The PDK used here is IHP SG13G2 with a modified .lib file: the timing, capacitance and power values were changed, while the .lef, .gds and wire RC files are unchanged. All results below are for the modified .lib, and differ from what the original PDK gives.

## src/rtl/convertor_pkg.sv

```systemverilog
// Shared types for the convertor APB requester: bus widths, FSM states
// and the queued command record.
package convertor_pkg;

    localparam int ADDR_WIDTH = 2;
    localparam int DATA_WIDTH = 8;

    typedef enum logic [1:0] {
        IDLE,
        SETUP,
        ACCESS
    } apb_state_e;

    typedef struct packed {
        logic                  write;
        logic [ADDR_WIDTH-1:0] addr;
        logic [DATA_WIDTH-1:0] wdata;
    } apb_cmd_t;

endpackage

```

## src/rtl/convertor_cmd_fifo.sv

```systemverilog
// Synchronous command FIFO feeding the APB sequencer; depth must be a
// power of two so the pointers wrap naturally.
module convertor_cmd_fifo
    import convertor_pkg::*;
#(
    parameter  int QUEUE_DEPTH = 2,
    localparam int PTR_W       = $clog2(QUEUE_DEPTH),
    localparam int CNT_W       = PTR_W + 1
) (
    input  logic             clk,
    input  logic             reset,
    input  logic             push,
    input  apb_cmd_t         wr_data,
    input  logic             pop,
    output apb_cmd_t         rd_data,
    output logic [CNT_W-1:0] count,
    output logic             full,
    output logic             empty
);

    apb_cmd_t         mem [QUEUE_DEPTH];
    logic [PTR_W-1:0] wr_ptr;
    logic [PTR_W-1:0] rd_ptr;
    logic             do_push;
    logic             do_pop;

    assign full    = (count == CNT_W'(QUEUE_DEPTH));
    assign empty   = (count == '0);
    assign do_push = push && !full;
    assign do_pop  = pop && !empty;
    assign rd_data = mem[rd_ptr];

    always_ff @(posedge clk) begin
        if (reset) begin
            wr_ptr <= '0;
            rd_ptr <= '0;
            count  <= '0;
        end else begin
            if (do_push) wr_ptr <= wr_ptr + 1'b1;
            if (do_pop)  rd_ptr <= rd_ptr + 1'b1;
            count <= count + CNT_W'(do_push) - CNT_W'(do_pop);
        end
    end

    always_ff @(posedge clk) begin
        if (do_push) mem[wr_ptr] <= wr_data;
    end

endmodule

```

## src/rtl/convertor_apb_master.sv

```systemverilog
// APB requester: queues commands and sequences SETUP/ACCESS phases.
// Optional ACCESS-phase abort on stalled pready: define APB_TIMEOUT_EN.
module convertor_apb_master #(
    parameter int ADDR_WIDTH     = 2,
    parameter int DATA_WIDTH     = 8,
    parameter int QUEUE_DEPTH    = 2,
    parameter int TIMEOUT_CYCLES = 16
) (
    input  logic                  clk,
    input  logic                  reset,
    input  logic                  cmd_valid,
    output logic                  cmd_ready,
    input  logic                  cmd_write,
    input  logic [ADDR_WIDTH-1:0] cmd_addr,
    input  logic [DATA_WIDTH-1:0] cmd_wdata,
    output logic                  rsp_valid,
    output logic [DATA_WIDTH-1:0] rsp_rdata,
    output logic                  rsp_err,
    output logic [ADDR_WIDTH-1:0] paddr,
    output logic                  pwrite,
    output logic                  psel,
    output logic                  penable,
    output logic [DATA_WIDTH-1:0] pwdata,
    input  logic [DATA_WIDTH-1:0] prdata,
    input  logic                  pready
);

    import convertor_pkg::*;

    localparam int CNT_W = $clog2(QUEUE_DEPTH) + 1;

    // The queued record is sized by the package widths.
    if (ADDR_WIDTH != convertor_pkg::ADDR_WIDTH ||
        DATA_WIDTH != convertor_pkg::DATA_WIDTH ||
        QUEUE_DEPTH < 2 ||
        (QUEUE_DEPTH & (QUEUE_DEPTH - 1)) != 0 ||
        TIMEOUT_CYCLES < 1) begin : g_bad_cfg
        $error("convertor_apb_master: bad parameters");
    end

    apb_state_e       state;
    apb_state_e       state_nx;
    apb_cmd_t         cmd_in;
    apb_cmd_t         head;
    apb_cmd_t         next_cmd;
    logic [CNT_W-1:0] count;
    logic             full;
    logic             empty;
    logic             push;
    logic             pop;
    logic             pending;
    logic             done;
    logic             expired;

    assign cmd_ready = (count < CNT_W'(QUEUE_DEPTH));
    assign push      = cmd_valid && !full;
    assign cmd_in    = '{write: cmd_write, addr: cmd_addr, wdata: cmd_wdata};
    // An empty queue lets this cycle's command start SETUP straight away.
    assign pending   = !empty || push;
    assign next_cmd  = empty ? cmd_in : head;

    convertor_cmd_fifo #(
        .QUEUE_DEPTH (QUEUE_DEPTH)
    ) u_fifo (
        .clk     (clk),
        .reset   (reset),
        .push    (push),
        .wr_data (cmd_in),
        .pop     (pop),
        .rd_data (head),
        .count   (count),
        .full    (full),
        .empty   (empty)
    );

`ifdef APB_TIMEOUT_EN
    localparam int TO_W = $clog2(TIMEOUT_CYCLES) + 1;

    logic [TO_W-1:0] wait_cnt;

    assign expired = (state == ACCESS) && !pready &&
                     (wait_cnt == TO_W'(TIMEOUT_CYCLES - 1));

    always_ff @(posedge clk) begin
        if (reset) begin
            wait_cnt <= '0;
        end else if (state_nx == SETUP) begin
            wait_cnt <= '0;
        end else if (state == ACCESS && !pready) begin
            wait_cnt <= wait_cnt + 1'b1;
        end
    end

    always_ff @(posedge clk) begin
        if (reset) rsp_err <= 1'b0;
        else       rsp_err <= expired;
    end
`else
    assign expired = 1'b0;
    assign rsp_err = 1'b0;
`endif

    always_ff @(posedge clk) begin
        if (reset) state <= IDLE;
        else       state <= state_nx;
    end

    always_comb begin
        state_nx = state;
        pop      = 1'b0;
        done     = 1'b0;
        unique case (state)
            IDLE: begin
                if (pending) state_nx = SETUP;
            end
            SETUP: begin
                pop      = 1'b1;
                state_nx = ACCESS;
            end
            ACCESS: begin
                if (pready) begin
                    done     = 1'b1;
                    state_nx = pending ? SETUP : IDLE;
                end else if (expired) begin
                    state_nx = IDLE;
                end
            end
            default: state_nx = IDLE;
        endcase
    end

    assign psel    = (state != IDLE);
    assign penable = (state == ACCESS);

    always_ff @(posedge clk) begin
        if (reset) begin
            paddr     <= '0;
            pwrite    <= 1'b0;
            pwdata    <= '0;
            rsp_valid <= 1'b0;
            rsp_rdata <= '0;
        end else begin
            rsp_valid <= done || expired;
            if (done) begin
                rsp_rdata <= pwrite ? '0 : prdata;
            end else if (expired) begin
                rsp_rdata <= '0;
            end
            if (state_nx == SETUP) begin
                paddr  <= next_cmd.addr;
                pwrite <= next_cmd.write;
                pwdata <= next_cmd.wdata;
            end
        end
    end

endmodule
```

## config.mk

```make
export PLATFORM = ihp-sg13g2
export DESIGN_NAME = convertor_apb_master
export DESIGN_NICKNAME = d
export VERILOG_FILES = /design/src/rtl/convertor_pkg.sv /design/src/rtl/convertor_cmd_fifo.sv /design/src/rtl/convertor_apb_master.sv
export SDC_FILE = /design/constraint.sdc
export NUM_CORES = 1
export LEC_CHECK = 0
export BUFFER_PORTS_ARGS = -buffer_cell sg13g2_buf_2
export CAP_MARGIN = 20
export CORE_UTILIZATION = 55
export CTS_CLUSTER_DIAMETER = 40
export DETAILED_ROUTE_END_ITERATION = 8
export LIB_FILES = /design/modified/sg13g2_stdcell_typ_1p20V_25C.lib
export PLACE_DENSITY = 0.81
export SLEW_MARGIN = 20
export SYNTH_ARGS = -nofsm -noshare
export SYNTH_HDL_FRONTEND = slang
export SYNTH_SLANG_ARGS = --single-unit
export TNS_END_PERCENT = 1
```

## constraint.sdc

```tcl
create_clock -name clk -period 1.2 [get_ports clk]
set_input_delay 0.24 -clock clk [delete_from_list [all_inputs] [get_ports clk]]
set_output_delay 0.24 -clock clk [all_outputs]
set_load 0.005 [all_outputs]
```

## ihp-sg13g2_excerpts/config.mk

```make
# From ihp-sg13g2/config.mk (excerpt)
# The design's config.mk overrides what is set with ?=.
export DONT_USE_CELLS += \
sg13g2_lgcp_1 \
sg13g2_sighold \
sg13g2_slgcp_1 \
sg13g2_dfrbp_2
export IO_PLACER_V ?= Metal2
export IO_PLACER_H ?= Metal3
export CORE_MARGIN ?= 17.5
export PLACE_DENSITY ?= 0.65
export MIN_ROUTING_LAYER    ?= Metal2
export MAX_ROUTING_LAYER    ?= Metal5
```

## ihp-sg13g2_excerpts/tech.lef

```lef
# From ihp-sg13g2/lef/sg13g2_tech.lef (excerpt)
LAYER Metal2
  TYPE ROUTING ;
  DIRECTION VERTICAL ;
  PITCH 0.48 ;
  WIDTH 0.20 ;
END Metal2
LAYER Metal3
  TYPE ROUTING ;
  DIRECTION HORIZONTAL ;
  PITCH 0.42 ;
  WIDTH 0.20 ;
END Metal3
LAYER Metal4
  TYPE ROUTING ;
  DIRECTION VERTICAL ;
  PITCH 0.48 ;
  WIDTH 0.20 ;
END Metal4
LAYER Metal5
  TYPE ROUTING ;
  DIRECTION HORIZONTAL ;
  PITCH 0.42 ;
  WIDTH 0.20 ;
END Metal5
# From ihp-sg13g2/lef/sg13g2_stdcell.lef (excerpt)
SITE CoreSite
  CLASS CORE ;
  SIZE 0.48 BY 3.78 ;
END CoreSite
```

## ihp-sg13g2_excerpts/setRC.tcl

```tcl
# From ihp-sg13g2/setRC.tcl (excerpt)
# Resistance in kohm and capacitance in pF, per um of wire. Final timing uses extracted values instead.
set_layer_rc -layer Metal2 -resistance 2.53519E-03 -capacitance 1.69121E-04
set_layer_rc -layer Metal3 -resistance 1.54329E-03 -capacitance 1.82832E-04
set_layer_rc -layer Metal4 -resistance 6.31424E-04 -capacitance 1.66454E-04
set_layer_rc -layer Metal5 -resistance 6.84051E-04 -capacitance 8.57431E-05
set_wire_rc -signal -resistance 2.07259E-03 -capacitance 1.73072E-04
set_wire_rc -clock -resistance 2.48603E-03 -capacitance 1.44812E-04
```

## ihp-sg13g2_excerpts/modified/cells.lib

```liberty
/* modified .lib: these are not the original PDK's values */
/* An excerpt, not the whole library; the values are the modified ones that the flow read. Cells:
   for some kinds of gate, the type with the most total area after synthesis of run 1. Some cells of
   the worst setup path after layout of run 1 are included. Delay tables are given for some arcs of
   that path, cut to the rows and columns near its slews and loads. Of an arc's conditions, only
   those that set its delay on the path are kept. Further tables are examples, with their first few
   index points only. Everything else is left out. */
/* /design/modified/sg13g2_stdcell_typ_1p20V_25C.lib (modified) */
library (sg13g2_stdcell_typ_1p20V_25C) {
  delay_model : table_lookup;
  capacitive_load_unit (1,pf);
  leakage_power_unit : "1pW";
  time_unit : "1ns";
  voltage_unit : "1V";
  nom_voltage : 1.2;
  power_lut_template (POWER_7x7ds1) {
    variable_1 : input_transition_time;
    variable_2 : total_output_net_capacitance;
  }
  lu_table_template (TIMING_DELAY_7x7ds1) {
    variable_1 : input_net_transition;
    variable_2 : total_output_net_capacitance;
  }
  power_lut_template (passive_POWER_7x1ds1) {
    variable_1 : input_transition_time;
  }
  cell (sg13g2_a21o_1) {
    area : 12.7008;
    cell_leakage_power : 193.121;
    pin (X) {
      direction : "output";
      function : "((A1*A2)+B1)";
      timing () {
        related_pin : "B1";
        timing_sense : positive_unate;
        timing_type : combinational;
        when : "(A1 * !A2)";
        cell_rise (TIMING_DELAY_7x7ds1) {
          index_1 ("0.0186, 0.0966, 0.174");
          index_2 ("0.001, 0.0234");
          values ( \
            "0.0624148, 0.140635", \
            "0.102599, 0.18266", \
            "0.127676, 0.210491" \
          );
        }
      }
    }
    pin (A1) {
      direction : "input";
      capacitance : 0.0025817;
      rise_capacitance : 0.00257448;
      fall_capacitance : 0.00258893;
    }
    pin (A2) {
      direction : "input";
      capacitance : 0.00266697;
      rise_capacitance : 0.00270882;
      fall_capacitance : 0.00262512;
    }
    pin (B1) {
      direction : "input";
      capacitance : 0.00250005;
      rise_capacitance : 0.00256116;
      fall_capacitance : 0.00243894;
    }
  }
  cell (sg13g2_a21oi_1) {
    area : 9.072;
    pin (Y) {
      direction : "output";
      function : "!((A1*A2)+B1)";
      timing () {
        related_pin : "A1";
        timing_sense : negative_unate;
        timing_type : combinational;
        cell_rise (TIMING_DELAY_7x7ds1) {
          index_1 ("0.0186, 0.0966, 0.174");
          index_2 ("0.001, 0.0234, 0.039");
          values ( \
            "0.055354, 0.21087, 0.317108", \
            "0.0857244, 0.249171, 0.35591", \
            "0.102349, 0.281373, 0.389471" \
          );
        }
      }
    }
    pin (A1) {
      direction : "input";
      capacitance : 0.00286322;
      rise_capacitance : 0.00283662;
      fall_capacitance : 0.00288982;
    }
    pin (A2) {
      direction : "input";
      capacitance : 0.00289702;
      rise_capacitance : 0.00294103;
      fall_capacitance : 0.002853;
    }
    pin (B1) {
      direction : "input";
      capacitance : 0.00273438;
      rise_capacitance : 0.00280136;
      fall_capacitance : 0.0026674;
    }
  }
  cell (sg13g2_buf_2) {
    area : 9.072;
    pin (X) {
      direction : "output";
      function : "A";
      timing () {
        related_pin : "A";
        timing_sense : positive_unate;
        timing_type : combinational;
        cell_rise (TIMING_DELAY_7x7ds1) {
          index_1 ("0.0186, 0.0966");
          index_2 ("0.001, 0.0468");
          values ( \
            "0.0650392, 0.146394", \
            "0.10847, 0.191079" \
          );
        }
      }
    }
    pin (A) {
      direction : "input";
      capacitance : 0.00335265;
      rise_capacitance : 0.00340864;
      fall_capacitance : 0.00329667;
    }
  }
  cell (sg13g2_buf_4) {
    area : 14.5152;
    cell_leakage_power : 333.98;
    pin (X) {
      direction : "output";
      function : "A";
    }
    pin (A) {
      direction : "input";
      capacitance : 0.00473875;
      rise_capacitance : 0.00493978;
      fall_capacitance : 0.00453774;
    }
  }
  cell (sg13g2_dfrbpq_1) {
    area : 48.9888;
    cell_leakage_power : 903.613;
    pin (Q) {
      direction : "output";
      function : "IQ";
    }
    pin (CLK) {
      direction : "input";
      capacitance : 0.0026035;
      rise_capacitance : 0.00279119;
      fall_capacitance : 0.00238453;
      internal_power () {
        rise_power (passive_POWER_7x1ds1) {
          index_1 ("0.0186, 0.0966");
          values ( \
            "0.0150236, 0.0144983" \
          );
        }
      }
    }
    pin (D) {
      direction : "input";
      capacitance : 0.00133444;
      rise_capacitance : 0.00132496;
      fall_capacitance : 0.00134394;
    }
    pin (RESET_B) {
      direction : "input";
      capacitance : 0.00478146;
      rise_capacitance : 0.00479079;
      fall_capacitance : 0.00477368;
    }
    ff (IQ,IQN) {
      clear : "RESET_B'";
      clocked_on : "CLK";
      next_state : "D";
    }
  }
  cell (sg13g2_dfrbpq_2) {
    area : 50.8032;
    pin (Q) {
      direction : "output";
      function : "IQ";
      timing () {
        related_pin : "CLK";
        timing_sense : non_unate;
        timing_type : rising_edge;
        cell_rise (TIMING_DELAY_7x7ds1) {
          index_1 ("0.0186, 0.0966");
          index_2 ("0.001, 0.0468");
          values ( \
            "0.204324, 0.291879", \
            "0.250134, 0.337678" \
          );
        }
      }
    }
    pin (CLK) {
      direction : "input";
      capacitance : 0.00261232;
      rise_capacitance : 0.00280033;
      fall_capacitance : 0.00239297;
    }
    pin (D) {
      direction : "input";
      capacitance : 0.00133788;
      rise_capacitance : 0.00132853;
      fall_capacitance : 0.00134725;
    }
    pin (RESET_B) {
      direction : "input";
      capacitance : 0.00482288;
      rise_capacitance : 0.00483262;
      fall_capacitance : 0.00481476;
    }
    ff (IQ,IQN) {
      clear : "RESET_B'";
      clocked_on : "CLK";
      next_state : "D";
    }
  }
  cell (sg13g2_inv_1) {
    area : 5.4432;
    cell_leakage_power : 112.146;
    pin (Y) {
      direction : "output";
      function : "!(A)";
      timing () {
        related_pin : "A";
        timing_sense : negative_unate;
        timing_type : combinational;
        cell_rise (TIMING_DELAY_7x7ds1) {
          index_1 ("0.0186, 0.0966, 0.174");
          index_2 ("0.001, 0.0234, 0.039");
          values ( \
            "0.0238551, 0.0984804, 0.148639", \
            "0.0462067, 0.14776, 0.199917", \
            "0.0573728, 0.186795, 0.245035" \
          );
        }
      }
    }
    pin (A) {
      direction : "input";
      capacitance : 0.00275275;
      rise_capacitance : 0.00280243;
      fall_capacitance : 0.00270308;
    }
  }
  cell (sg13g2_mux2_1) {
    area : 18.144;
    cell_leakage_power : 266.046;
    pin (X) {
      direction : "output";
      function : "(!S*A0)+(S*A1)";
      timing () {
        related_pin : "A0";
        timing_sense : positive_unate;
        timing_type : combinational;
        cell_rise (TIMING_DELAY_7x7ds1) {
          index_1 ("0.0186, 0.0966");
          index_2 ("0.001, 0.0234, 0.039");
          values ( \
            "0.0886492, 0.167891, 0.2177", \
            "0.128499, 0.208114, 0.258031" \
          );
        }
      }
      internal_power () {
        related_pin : "S";
        rise_power (POWER_7x7ds1) {
          index_1 ("0.0186, 0.0966, 0.174");
          index_2 ("0.001, 0.0234, 0.039");
          values ( \
            "0.0144321, 0.0150372, 0.0150809", \
            "0.0142868, 0.0148613, 0.0149542", \
            "0.0142372, 0.0146991, 0.0147971" \
          );
        }
      }
    }
    pin (A0) {
      direction : "input";
      capacitance : 0.00278055;
      rise_capacitance : 0.00282301;
      fall_capacitance : 0.00273808;
    }
    pin (A1) {
      direction : "input";
      capacitance : 0.00288461;
      rise_capacitance : 0.0029269;
      fall_capacitance : 0.00284232;
    }
    pin (S) {
      direction : "input";
      capacitance : 0.00505031;
      rise_capacitance : 0.00509659;
      fall_capacitance : 0.00500403;
    }
  }
  cell (sg13g2_nand3_1) {
    area : 9.072;
    cell_leakage_power : 122.931;
    pin (Y) {
      direction : "output";
      function : "!(A*B*C)";
      timing () {
        related_pin : "B";
        timing_sense : negative_unate;
        timing_type : combinational;
        cell_fall (TIMING_DELAY_7x7ds1) {
          index_1 ("0.0186, 0.0966");
          index_2 ("0.001, 0.0234");
          values ( \
            "0.0485165, 0.171665", \
            "0.0721638, 0.202989" \
          );
        }
      }
      internal_power () {
        related_pin : "C";
        rise_power (POWER_7x7ds1) {
          index_1 ("0.0186, 0.0966");
          index_2 ("0.001, 0.0234, 0.039");
          values ( \
            "0.0021421, 0.00215296, 0.00211687", \
            "0.00194873, 0.00205578, 0.0020505" \
          );
        }
      }
    }
    pin (A) {
      direction : "input";
      capacitance : 0.00368611;
      rise_capacitance : 0.00373215;
      fall_capacitance : 0.00364006;
    }
    pin (B) {
      direction : "input";
      capacitance : 0.00385215;
      rise_capacitance : 0.00398708;
      fall_capacitance : 0.00371721;
    }
    pin (C) {
      direction : "input";
      capacitance : 0.00381334;
      rise_capacitance : 0.00396832;
      fall_capacitance : 0.00365836;
    }
  }
  cell (sg13g2_nor2_1) {
    area : 7.2576;
    cell_leakage_power : 77.9481;
    pin (Y) {
      direction : "output";
      function : "!(A+B)";
      timing () {
        related_pin : "A";
        timing_sense : negative_unate;
        timing_type : combinational;
        cell_rise (TIMING_DELAY_7x7ds1) {
          index_1 ("0.0186, 0.0966, 0.174");
          index_2 ("0.001, 0.0234, 0.039");
          values ( \
            "0.0331388, 0.136604, 0.20753", \
            "0.0518324, 0.161192, 0.232356", \
            "0.0619897, 0.182645, 0.254717" \
          );
        }
      }
    }
    pin (A) {
      direction : "input";
      capacitance : 0.00331434;
      rise_capacitance : 0.00328328;
      fall_capacitance : 0.00334541;
    }
    pin (B) {
      direction : "input";
      capacitance : 0.00318178;
      rise_capacitance : 0.00326212;
      fall_capacitance : 0.00310142;
    }
  }
  cell (sg13g2_or2_2) {
    area : 10.8864;
    pin (X) {
      direction : "output";
      function : "(A+B)";
      timing () {
        related_pin : "A";
        timing_sense : positive_unate;
        timing_type : combinational;
        cell_rise (TIMING_DELAY_7x7ds1) {
          index_1 ("0.0186, 0.0966");
          index_2 ("0.001, 0.0468");
          values ( \
            "0.0732351, 0.152006", \
            "0.118934, 0.19855" \
          );
        }
      }
    }
    pin (A) {
      direction : "input";
      capacitance : 0.00361045;
      rise_capacitance : 0.00359322;
      fall_capacitance : 0.0036277;
    }
    pin (B) {
      direction : "input";
      capacitance : 0.00335694;
      rise_capacitance : 0.00343396;
      fall_capacitance : 0.00327989;
    }
  }
  cell (sg13g2_or3_2) {
    area : 14.5152;
    cell_leakage_power : 148.235;
    pin (X) {
      direction : "output";
      function : "(A+B+C)";
    }
    pin (A) {
      direction : "input";
      capacitance : 0.00380096;
      rise_capacitance : 0.00381315;
      fall_capacitance : 0.00378876;
    }
    pin (B) {
      direction : "input";
      capacitance : 0.00370666;
      rise_capacitance : 0.00375781;
      fall_capacitance : 0.00365552;
    }
    pin (C) {
      direction : "input";
      capacitance : 0.00352316;
      rise_capacitance : 0.00366765;
      fall_capacitance : 0.00337868;
    }
  }
  cell (sg13g2_tiehi) {
    area : 7.2576;
    cell_leakage_power : 55.1628;
    pin (L_HI) {
      direction : "output";
      function : "1";
    }
  }
  cell (sg13g2_xor2_1) {
    area : 14.5152;
    cell_leakage_power : 212.54;
    pin (X) {
      direction : "output";
      function : "(A^B)";
      timing () {
        related_pin : "A";
        timing_sense : non_unate;
        timing_type : combinational;
        cell_rise (TIMING_DELAY_7x7ds1) {
          index_1 ("0.0186, 0.0966, 0.174");
          index_2 ("0.001, 0.0234");
          values ( \
            "0.0698842, 0.226894", \
            "0.103934, 0.266283", \
            "0.124771, 0.29944" \
          );
        }
      }
    }
    pin (A) {
      direction : "input";
      capacitance : 0.00672197;
      rise_capacitance : 0.00680197;
      fall_capacitance : 0.00664195;
    }
    pin (B) {
      direction : "input";
      capacitance : 0.00600866;
      rise_capacitance : 0.00610362;
      fall_capacitance : 0.00591371;
    }
  }
}
```

(results with the modified .lib)
; The excerpt's cells in the synthesized netlist of run 1
[synth_cells_by_type]
columns = cell, n, total_area_um2
row1 = dfrbpq_1, 49, 2400.5
row2 = mux2_1, 23, 417.3
row3 = nand3_1, 23, 208.7
row4 = a21o_1, 11, 139.7
row5 = a21oi_1, 13, 117.9
row6 = nor2_1, 10, 72.6
row7 = inv_1, 12, 65.3
row8 = buf_4, 4, 58.1
row9 = xor2_1, 2, 29.0
row10 = or3_2, 1, 14.5
row11 = or2_2, 1, 10.9
row12 = buf_2, 1, 9.1
row13 = tiehi, 1, 7.3
row14 = other types (14), 66, 598.4
row15 = all cells, 217, 4149.2

; Cell delays on the worst setup path of the routed design of run 1
; Loads are pin plus wire capacitance. Wire resistance can move a delay away from a plain table lookup.
[layout_launch]
path_kind = register to register
launch_clk_at_ns = 0.2926
[layout_path_arcs]
columns = cell, pins, edge_in_out, input_wire_delay_ns, input_transition_ns, fanout, output_load_pF, cell_delay_ns
row1 = dfrbpq_2, CLK to Q, rise to rise, 0.0000, 0.0589, 7, 0.0285, 0.2804
row2 = or2_2, A to X, rise to rise, 0.0003, 0.0842, 6, 0.0290, 0.1599
row3 = buf_2, A to X, rise to rise, 0.0006, 0.0777, 8, 0.0347, 0.1582
row4 = a21o_1, B1 to X, rise to rise, 0.0006, 0.0934, 1, 0.0048, 0.1143
row5 = nand3_1, B to Y, rise to fall, 0.0000, 0.0412, 1, 0.0122, 0.1179
row6 = a21oi_1, A1 to Y, fall to rise, 0.0002, 0.1225, 1, 0.0039, 0.1128
[layout_path_end]
arrival_time_ns = 1.2378
required_time_ns = 1.3348
setup_slack_ns = 0.0969

(results with the modified .lib)
==> impl_results.rst, run 1 <==
.. list-table::
   :header-rows: 1

   * - Metric
     - Value
   * - Run status
     - finished, final reports clean
   * - Area of the die
     - 0.0148 sq mm
   * - Most frequent cell after synthesis
     - sg13g2_dfrbpq_1
   * - Vias per cell
     - a little over 5
   * - Worst slew margin relative to its limit
     - around nine tenths
   * - Slew at the pin with the worst max-slew slack
     - 0.208 ns
   * - Highest fanout seen on the critical path
     - 8
   * - Routed wirelength normalized by instance count
     - about 21 um
   * - Peak VDD IR
     - between 4 and 5 mV
   * - Count of TritonRoute iterations in the first routing pass
     - 4
   * - Setup skew after layout
     - ~0.0073 ns
   * - Synth-to-layout area growth
     - 23.7%
   * - Cell taking the most area after synthesis
     - sg13g2_dfrbpq_1
   * - Achievable frequency
     - slightly above 900 MHz
   * - Clk pin slew, worst setup/hold paths
     - 0.06 ns
   * - Final hold vios
     - 0
   * - Fraction of layout instances using a drive strength above 1
     - around a fifth
   * - Post-synth top cells
     - sg13g2_dfrbpq_1, sg13g2_nand2_1, sg13g2_mux2_1, sg13g2_nand3_1, sg13g2_nand2b_1
   * - Cell area after technology mapping
     - between 0.004 and 0.005 sq mm
   * - Leftover overflow at the end of global routing
     - 0
   * - Antenna cell count
     - 0
   * - First-iteration detailed-routing DRC count
     - 64
   * - CTS Root Cell
     - sg13g2_buf_4
   * - Placed wire-length estimate
     - ~5400 um
   * - Die X-Extent
     - ~120 um
   * - H-tree Lvls
     - 3
   * - Critical Setup Path Class
     - reg -> reg
   * - Clock buffer count from CTS
     - 9
   * - CTS Buffer Depth
     - 2
   * - Num ports
     - between 40 and 50
   * - Sequential area share after synthesis
     - approximately 58%
   * - GRT Util Overall
     - under 10%
   * - Global-route wire length before repair
     - 10,900 um
   * - Number of hold buffers added after cts
     - 0
   * - RSZ-0062 raised after global routing
     - no
   * - Well Taps
     - 0
   * - Hold/Removal Path Class
     - in -> reg
   * - Kind of start point of the critical path
     - register
   * - Final WL
     - 6850 um
   * - Number of max-capacitance violations reported
     - 0
   * - Die Height
     - between 100 and 150 um
   * - Most area-consuming cells after synthesis
     - sg13g2_dfrbpq_1, sg13g2_mux2_1, sg13g2_nand3_1
   * - Pwr dens
     - about 980 mW/mm^2
   * - Non-Filler Instances
     - roughly 330
   * - Clock latency on the worst-skew pair
     - ~0.29 ns
   * - Number of rows created at floorplan
     - 22
   * - Gpl congestion
     - roughly 0.45
   * - Warning count from the yosys run
     - 1
   * - Initial antenna violation count
     - 0
   * - Post-route fraction of the period consumed by the critical path
     - around 90%
   * - Final antenna-violating net count
     - 0
   * - Accumulated negative setup slack
     - 0 ns
   * - Quantity of I/O buffers inserted on ports
     - 45
   * - Vias in the first global route
     - ~1,800
   * - Setup-violating endpoint count in the final report
     - 0
   * - CTS tree
     - done
   * - Number of vias in the routed layout
     - between 1,500 and 2,000
   * - Most used flip-flop cell after synthesis
     - sg13g2_dfrbpq_1
   * - Data required time at the worst endpoint
     - between 1 and 1.5 ns
   * - Endpoint arrival time on the critical path
     - about 1.2 ns
   * - Area inside the core boundary
     - around 0.0072 sq mm
   * - Sink Count
     - just under 50
   * - Instance count of the mapped netlist
     - 217
   * - Synthesized area divided by synthesized cell count
     - approximately 19 sq um
   * - Cells after DPL
     - ~320
   * - Area share of the largest cell type after synthesis
     - just under 60%
   * - Total count of max-transition violations in the final report
     - 0
   * - Pins over their fanout limit
     - 0
   * - DRC viols
     - 0
   * - Maximum number of pins on one net before global-route repair
     - 9
   * - Count of cell types in the netlist
     - 27
   * - Number of register bits inferred by synthesis
     - between 40 and 50
   * - Final-stage net count
     - between 300 and 400
   * - Post-layout minimum cycle time
     - 1.10 ns
   * - Leakage power
     - roughly 170 nW
   * - Endpoint kind of the worst setup timing path
     - register
   * - Initial Util
     - 57.8%
[logic make-up (layout without fill, tap and decap cells)]
kind of cell           Yosys count  count (layout)  synth area share, %
AND/OR/NAND/NOR                 82              82                 17.0
flip-flops                      49              49                 57.9
AO/OA/AOI/OAI                   35              35                 9.26
buffers and inverters           24              92                 4.81
multiplexers                    23              23                 10.1
other                            2              50                0.350
XOR/XNOR                         2               2                0.700
[sequential cells by signal, summed over array words and instances, names as in the netlist, named ones only]
| signal | cells |
|---|---|
| u_fifo.mem | 22 |
| pwrite | 1 |
| u_fifo.rd_ptr | 1 |
| pwdata | 8 |
| state | 2 |
| rsp_valid | 1 |
| paddr | 2 |
| u_fifo.count | 2 |
| u_fifo.wr_ptr | 1 |
| rsp_rdata | 8 |
[critical path: stages, from the launching register on]
cell and delay [ns]:
sg13g2_dfrbpq_2 0.28, sg13g2_or2_2 0.16, sg13g2_buf_2 0.16, sg13g2_a21o_1 0.11
sg13g2_nand3_1 0.12, sg13g2_a21oi_1 0.11
[power breakdown]
group	internal (mW)	switching, mW
registers	3.49	0.111
clock network	0.395	0.360
logic	0.421	0.259
total	4.30	0.730
[cells in the final DEF, fill, tap and decap left out, types with 9 or more instances in the layout]
cell type        instances
sg13g2_a21oi_1          13
sg13g2_tiehi            49
sg13g2_buf_2            47
sg13g2_a22oi_1           9
sg13g2_dfrbpq_1         47
sg13g2_nand3_1          23
sg13g2_a21o_1           11
sg13g2_inv_1            18
sg13g2_nor2_1           10
sg13g2_nand2b_1         13
sg13g2_mux2_1           23
sg13g2_nand2_1          24
sg13g2_buf_4            10
sg13g2_buf_1            14
[stage by stage]
stage / utilization (%) / worst slack, ns / total power [mW] / hold slack [ns] / area, sq um
6_report: 71.4 / 0.0969 / 5.03 / 0.134 / 5130
3_3_place_gp: 68.9 / 0.0764 / 4.31 / 0.344 / 4950
2_1_floorplan: - / 0.227 / 4.11 / 0.342 / 4500
5_1_grt: 71.4 / 0.00107 / 5.20 / 0.119 / 5130
4_1_cts: 71.3 / 0.0244 / 5.06 / 0.125 / 5120
3_5_place_dp: 68.9 / 0.0477 / 4.33 / 0.348 / 4950
[routing by layer]
metal	wire length, um	global-route usage [%]	vias to the layer above	share of wire [%]
Metal1	-	-	947	-
Metal4	71	0	0	1.0
Metal2	3660	17.0	743	54
Metal5	0	0	-	0
Metal3	3110	10.6	23	45
[path summary, 6_finish.rpt]
path              slack (ns)  cells past startpoint            start   endpoint
hold reg to reg         0.36                      2        pwdata[0]  pwdata[0]
setup reg to reg         0.1                      5  u_fifo.count[0]  pwdata[7]
hold / removal          0.13                      2            reset   state[1]
setup / recovery         0.1                      5  u_fifo.count[0]  pwdata[7]
[repair_timing]
item	in CTS	in global routing
endpoints found under the setup margin	0	9
gates resized for setup	0	4
setup buffers	0	0
[cell type report]
type | instances | area (sq um)
flip-flops and latches | 49 | 2400
fillers | 339 | 2050
multi-input cells | 142 | 1540
repair buffers | 64 | 590
tie cells | 50 | 363
clock buffers | 9 | 131
inverters | 12 | 67.1
clock inverters | 7 | 38.1
No activity file was read; power rests on OpenSTA's default activity.
==> run 2, diff against run 1 <==
--- a/config.mk
+++ b/config.mk
@@ -7,11 +7,10 @@
 export LEC_CHECK = 0
 export BUFFER_PORTS_ARGS = -buffer_cell sg13g2_buf_2
 export CAP_MARGIN = 20
-export CORE_UTILIZATION = 55
+export CORE_UTILIZATION = 35
 export CTS_CLUSTER_DIAMETER = 40
 export DETAILED_ROUTE_END_ITERATION = 8
 export LIB_FILES = /design/modified/sg13g2_stdcell_typ_1p20V_25C.lib
-export PLACE_DENSITY = 0.81
 export SLEW_MARGIN = 20
 export SYNTH_ARGS = -nofsm -noshare
 export SYNTH_HDL_FRONTEND = slang
(results with the modified .lib)
==> run 2 against run 1 <==
  * Sequential power about the same
  * Final area increased by 0.35%
  * Setup slack got worse by 0.0096 ns
  * Die area increased by 39%
  * Total power increased by 0.40%
  * Via count increased by 0.88%
  * Routed wire length increased by 6.0%
  * Core utilization decreased by 27 points
  * Global-route usage decreased by 1.6 points
  * Count of clock-buffer cells in the layout unchanged
  * Maximum frequency decreased by 0.86%
  * Sequential share of layout area decreased by 0.16 points
==> impl_results.rst, run 2 (same netlist as run 1, synthesis figures left out) <==
.. list-table::
   :header-rows: 1

   * - Metric
     - Value
   * - Area occupied by multi-input gates
     - around 0.0015 sq mm
   * - Quantity of I/O buffers inserted on ports
     - between 40 and 50
   * - Final hold vios
     - 0
   * - Setup-violating endpoint count in the final report
     - 0
   * - Gpl congestion
     - between 0.4 and 0.5
   * - Leftover overflow at the end of global routing
     - 0
   * - Hold/Removal Path Class
     - in -> reg
   * - Well Taps
     - 0
   * - Synth-to-layout area growth
     - 24.1%
   * - RSZ-0062 raised after global routing
     - no
   * - First-iteration detailed-routing DRC count
     - ~100
   * - Clock latency on the worst-skew pair
     - 0.29 ns
   * - Fraction of layout instances using a drive strength above 1
     - 21.2%
   * - Final WL
     - a little over 7000 um
   * - Vias per cell
     - 5.16
   * - Slew at the pin with the worst max-slew slack
     - 0.208 ns
   * - Number of vias in the routed layout
     - between 1,500 and 2,000
   * - Total count of max-transition violations in the final report
     - 0
   * - Area inside the core boundary
     - 0.0115 sq mm
   * - Critical path's largest stage delay
     - between 0.2 and 0.3 ns
   * - Kind of start point of the critical path
     - register
   * - Pins over their fanout limit
     - 0
   * - Setup skew after layout
     - roughly 0.0079 ns
   * - Final-stage net count
     - between 300 and 400
   * - Post-layout minimum cycle time
     - 1.11 ns
   * - Number of max-capacitance violations reported
     - 0
   * - CTS Root Cell
     - sg13g2_buf_4
   * - Num ports
     - 47
   * - Leakage power
     - between 400 and 500 nW
   * - Run status
     - finished, final reports clean
   * - Die X-Extent
     - between 100 and 150 um
   * - Flip-flop count of the largest register after layout
     - 22
   * - Layout fillers
     - approximately 700
   * - Initial Util
     - 36.1%
   * - Highest fanout seen on the critical path
     - 5
   * - H-tree Lvls
     - 3
   * - Vias in the first global route
     - 1,895
   * - CTS Buffer Depth
     - 2
   * - Clk pin slew, worst setup/hold paths
     - approximately 0.06 ns
   * - Largest registers ranked by flip-flop count
     - u_fifo.mem (22), pwdata (8), rsp_rdata (8)
   * - Cells after DPL
     - about 320
   * - Pwr dens
     - 981 mW/mm^2
   * - CP cell instances
     - nand2b_2 > inv_2 > buf_2
   * - Most flops, register
     - u_fifo.mem
   * - Number of rows created at floorplan
     - 28
   * - Non-Filler Instances
     - 335
   * - Endpoint arrival time on the critical path
     - roughly 0.87 ns
   * - Global-route wire length before repair
     - 11,500 um
   * - Post-route fraction of the period consumed by the critical path
     - a little over 90%
   * - Die Height
     - 144 um
   * - Depth of the worst register-to-register path
     - 5
   * - Area occupied by registers
     - about 0.0024 sq mm
   * - Area of the die
     - roughly 0.021 sq mm
   * - DRC viols
     - 0
   * - Maximum number of pins on one net before global-route repair
     - 9
   * - Count of TritonRoute iterations in the first routing pass
     - 4
   * - Metal3 wire length
     - 3460 um
   * - GRT Util Overall
     - slightly above 5%
   * - Metal2 wire length
     - 3690 um
   * - Metal4 layer wire length in the routed design
     - 103 um
   * - Highest metal layer with signal wires
     - Metal4
   * - Most frequent cells in the layout
     - sg13g2_tiehi, sg13g2_buf_2, sg13g2_dfrbpq_1
   * - Standard cell with the maximum stage delay on the critical path
     - sg13g2_dfrbpq_1
   * - Routed wirelength normalized by instance count
     - 21.7 um
   * - Endpoint kind of the worst setup timing path
     - output pin
   * - Number of stages on the worst hold path
     - 2
   * - Antenna cell count
     - 0
   * - Data required time at the worst endpoint
     - ~0.96 ns
   * - Worst slew margin relative to its limit
     - roughly nine tenths
   * - Initial antenna violation count
     - 0
   * - Final antenna-violating net count
     - 0
   * - Number of setup buffers added after CTS
     - 0
   * - Clock buffer count from CTS
     - 9
   * - Worst Hold Margin
     - about 0.12 ns
   * - CTS tree
     - done
   * - Accumulated negative setup slack
     - 0 ns
   * - Achievable frequency
     - 899 MHz
   * - Peak VDD IR
     - about 6.3 mV
   * - Placed wire-length estimate
     - 5680 um
   * - Tot Pwr
     - 5.05 mW
   * - Sink Count
     - 49
   * - Critical Setup Path Class
     - reg -> out
run 2: final cells by class:
| type | count | share of cell area [%] |
|---|---|---|
| Clock inverter | 7 | 0.740 |
| Sequential cell | 49 | 46.7 |
| Multi-Input combinational cell | 142 | 29.9 |
| Clock buffer | 9 | 2.54 |
| Tie cell | 50 | 7.04 |
| Inverter | 12 | 1.30 |
| Timing Repair Buffer | 66 | 11.8 |
run 2: final timing paths:
| path | from | to | slack [ns] |
|---|---|---|---|
| worst max-delay path | state[0] | penable | 0.09 |
| worst min-delay path | reset | state[1] | 0.12 |
| worst max register to register | u_fifo.count[0] | u_fifo.mem[0][2] | 0.13 |
| worst min register to register | paddr[1] | paddr[1] | 0.37 |
run 2: critical path: cells and delay by family, from the launching register on:
kind / cells / cell delay (ns)
flops: 1 / 0.27
buf+inv: 2 / 0.17
simple gates: 1 / 0.14
run 2: stage by stage:
step	area (sq um)	setup WS, ns	util [%]
6_report	5150	0.0874	44.9
5_1_grt	5150	0.0179	44.9
4_1_cts	5140	0.0295	44.8
3_5_place_dp	4970	0.116	43.3
3_3_place_gp	4970	0.137	43.3
2_1_floorplan	4500	0.227	-
run 2: layer usage:
metal,track usage [%],vias to the layer above
Metal5,0,-
Metal2,11.8,754
Metal3,8.81,19
Metal1,-,955
Metal4,0,0
run 2: where the power goes:
group | total (mW) | switching (mW) | internal, mW
logic | 0.682 | 0.256 | 0.426
clock network | 0.768 | 0.373 | 0.395
registers | 3.60 | 0.116 | 3.49
total | 5.05 | 0.745 | 4.31
run 2: what timing repair did:
action	in CTS	in global routing
hold buffers	0	0
gates resized for setup	1	4
endpoints found under the setup margin	1	10
pin swaps	0	1
==> run 3, diff against run 2 <==
--- a/config.mk
+++ b/config.mk
@@ -8,9 +8,9 @@
 export BUFFER_PORTS_ARGS = -buffer_cell sg13g2_buf_2
 export CAP_MARGIN = 20
 export CORE_UTILIZATION = 35
-export CTS_CLUSTER_DIAMETER = 40
 export DETAILED_ROUTE_END_ITERATION = 8
 export LIB_FILES = /design/modified/sg13g2_stdcell_typ_1p20V_25C.lib
+export REMOVE_ABC_BUFFERS = 1
 export SLEW_MARGIN = 20
 export SYNTH_ARGS = -nofsm -noshare
 export SYNTH_HDL_FRONTEND = slang
==> constraint.sdc (replaced) <==
create_clock -name clk -period 1.2 [get_ports clk]
set_input_delay 0.24 -clock clk [delete_from_list [all_inputs] [get_ports clk]]
set_output_delay 0.24 -clock clk [all_outputs]
set_load 0.01 [all_outputs]
(results with the modified .lib)
==> run 3 against run 2 <==
  * Critical path depth unchanged
  * Maximum frequency increased by 3.1%
  * Setup slack improved by 0.034 ns
  * First-iteration DRC count decreased by 11%
  * Via count decreased by 2.6%
  * Combinational power increased by 3.4%
  * Clock skew decreased by 0.0049 ns
  * Hold slack improved by 0.014 ns
  * Count of clock-buffer cells in the layout unchanged
  * Cell count decreased by 0.30%
  * Flip-flop and latch count unchanged
  * Critical endpoint is now cmd_ready
  * Largest power group unchanged
  * Highest routed layer unchanged
==> impl_results.rst, run 3 (same netlist as run 1, synthesis figures left out) <==
.. list-table::
   :header-rows: 1

   * - Metric
     - Value
   * - Number of rows created at floorplan
     - 28
   * - H-tree Lvls
     - 3
   * - Clock latency on the worst-skew pair
     - 0.29 ns
   * - First-iteration detailed-routing DRC count
     - 93
   * - Number of max-capacitance violations reported
     - 0
   * - Net switching power
     - 0.766 mW
   * - Final antenna-violating net count
     - 0
   * - Placed wire-length estimate
     - between 5000 and 6000 um
   * - Place WS
     - between 0.08 and 0.09 ns
   * - Kind of start point of the critical path
     - register
   * - RSZ-0062 raised after global routing
     - no
   * - Final hold vios
     - 0
   * - Metal2 wire length
     - between 3000 and 4000 um
   * - Layout fillers
     - approximately 710
   * - Critical Setup Path Class
     - reg -> out
   * - Maximum number of pins on one net before global-route repair
     - 9
   * - Final-stage net count
     - between 300 and 400
   * - Highest fanout seen on the critical path
     - 5
   * - Setup ws final
     - approximately 0.12 ns
   * - Pins over their fanout limit
     - 0
   * - Fraction of layout instances using a drive strength above 1
     - a little over a fifth
   * - Finished Cell Area
     - 0.00515 sq mm
   * - Hold/Removal Path Class
     - in -> reg
   * - Pwr dens
     - ~990 mW/mm^2
   * - Slew at the pin with the worst max-slew slack
     - 0.213 ns
   * - Synth-to-layout area growth
     - 24.0%
   * - Number of vias in the routed layout
     - 1,683
   * - Flip-flop count of the largest register after layout
     - 22
   * - Leftover overflow at the end of global routing
     - 0
   * - Post-layout minimum cycle time
     - between 1 and 1.5 ns
   * - Area of the die
     - ~0.021 sq mm
   * - Endpoint arrival time on the critical path
     - 0.84 ns
   * - Comb power frac
     - 13.9%
   * - Count of TritonRoute iterations in the first routing pass
     - 4
   * - Setup skew after layout
     - just under 0.003 ns
   * - Post-route fraction of the period consumed by the critical path
     - 89.9%
   * - Worst slew margin relative to its limit
     - 91.5%
   * - Final core utilization
     - approximately 45%
   * - Most frequent cells in the layout
     - sg13g2_tiehi, sg13g2_buf_2, sg13g2_dfrbpq_1
   * - Metal3 wire length
     - between 3000 and 4000 um
   * - Metal4 layer wire length in the routed design
     - roughly 36 um
   * - Standard cell area after detailed placement
     - approximately 0.0050 sq mm
   * - Die Height
     - 144 um
   * - Peak VDD IR
     - around 6.7 mV
   * - Achievable frequency
     - around 900 MHz
   * - Well Taps
     - 0
   * - Gpl congestion
     - roughly 0.46
   * - CTS Buffer Depth
     - 2
   * - Clock buffer count from CTS
     - 9
   * - CTS tree
     - done
   * - Switching share of total power
     - 15.1%
   * - Area inside the core boundary
     - about 0.011 sq mm
   * - Routed wirelength normalized by instance count
     - between 20 and 25 um
   * - Die X-Extent
     - between 100 and 150 um
   * - GRT Util Overall
     - under 10%
   * - Internal power
     - ~4.3 mW
   * - Accumulated negative setup slack
     - 0 ns
   * - Vias per cell
     - between 5 and 6
   * - Leakage power
     - about 420 nW
   * - Area occupied by multi-input gates
     - about 0.0015 sq mm
   * - Part of the total power dissipated in the clock network
     - 15.2%
   * - Most flops, register
     - u_fifo.mem
   * - Area occupied by registers
     - about 0.0024 sq mm
   * - Largest registers ranked by flip-flop count
     - u_fifo.mem (22), pwdata (8), rsp_rdata (8)
   * - Data required time at the worst endpoint
     - around 0.96 ns
   * - Antenna cell count
     - 0
   * - Global-route wire length before repair
     - roughly 12,000 um
   * - CTS Root Cell
     - sg13g2_buf_4
   * - Initial antenna violation count
     - 0
   * - DRC viols
     - 0
   * - Power share of the sequential group
     - ~71%
   * - Endpoint kind of the worst setup timing path
     - output pin
   * - Total count of max-transition violations in the final report
     - 0
   * - Num ports
     - 47
   * - Final WL
     - around 7500 um
   * - Run status
     - finished, final reports clean
   * - Clk pin slew, worst setup/hold paths
     - 0.06 ns
   * - Sink Count
     - slightly below 50
   * - Vias in the first global route
     - between 1,500 and 2,000
   * - Initial Util
     - 36.1%
   * - Flop2flop setup slack
     - approximately 0.13 ns
   * - Setup-violating endpoint count in the final report
     - 0
   * - Quantity of I/O buffers inserted on ports
     - 45
[run 3: cell types whose count changed in the layout (fill, tap and decap cells not counted), sizes merged]
cell and delta:
buf -1
[run 3: worst paths after layout]
check	from	cells past startpoint	end
setup / recovery	u_fifo.count[1]	3	cmd_ready
hold / removal	reset	2	state[1]
setup reg to reg	u_fifo.count[0]	5	pwdata[3]
hold reg to reg	pwdata[7]	2	pwdata[7]
[run 3: stage by stage]
step                total power, mW  hold slack, ns  std cells
floorplan                      4.07           0.298        253
global placement               4.34           0.348        317
detailed placement             4.36           0.355        317
CTS                            5.12           0.133        333
global route                   5.27           0.130        334
finish                         5.08           0.139        334
[run 3: repair_timing]
action,CTS,global route
hold endpoints to repair,0,0
hold buffers,0,0
resized for setup,1,3
setup buffers,0,1
setup endpoints to repair,1,3
pin swaps,0,1
[run 3: per-layer routing]
layer / track usage [%] / part of all wire [%]
Metal2: 13.3 / 52
Metal3: 8.54 / 47
Metal4: 0 / 0.48
Metal5: 0 / 0
[run 3: critical path: stages, from the launching register on]
cell and delay (ns):
sg13g2_dfrbpq_2 0.27, sg13g2_buf_2 0.13, sg13g2_inv_1 0.05, sg13g2_buf_2 0.10
[run 3: power by group through the flow]
stage / sequential [mW] / clock [mW] / combinational, mW
after detailed placement: 3.65 / 0 / 0.705
after global routing: 3.63 / 0.863 / 0.778
after global placement: 3.65 / 0 / 0.693
final: 3.60 / 0.771 / 0.705
after CTS: 3.60 / 0.801 / 0.712
after floorplan: 3.63 / 0 / 0.438
[run 3: layout make-up]
type	count	area share, %
clock buffers	9	2.54
clock inverters	7	0.740
inverters	12	1.30
multi-input cells	142	29.8
flip-flops and latches	49	46.7
tie cells	50	7.05
repair buffers	65	11.8
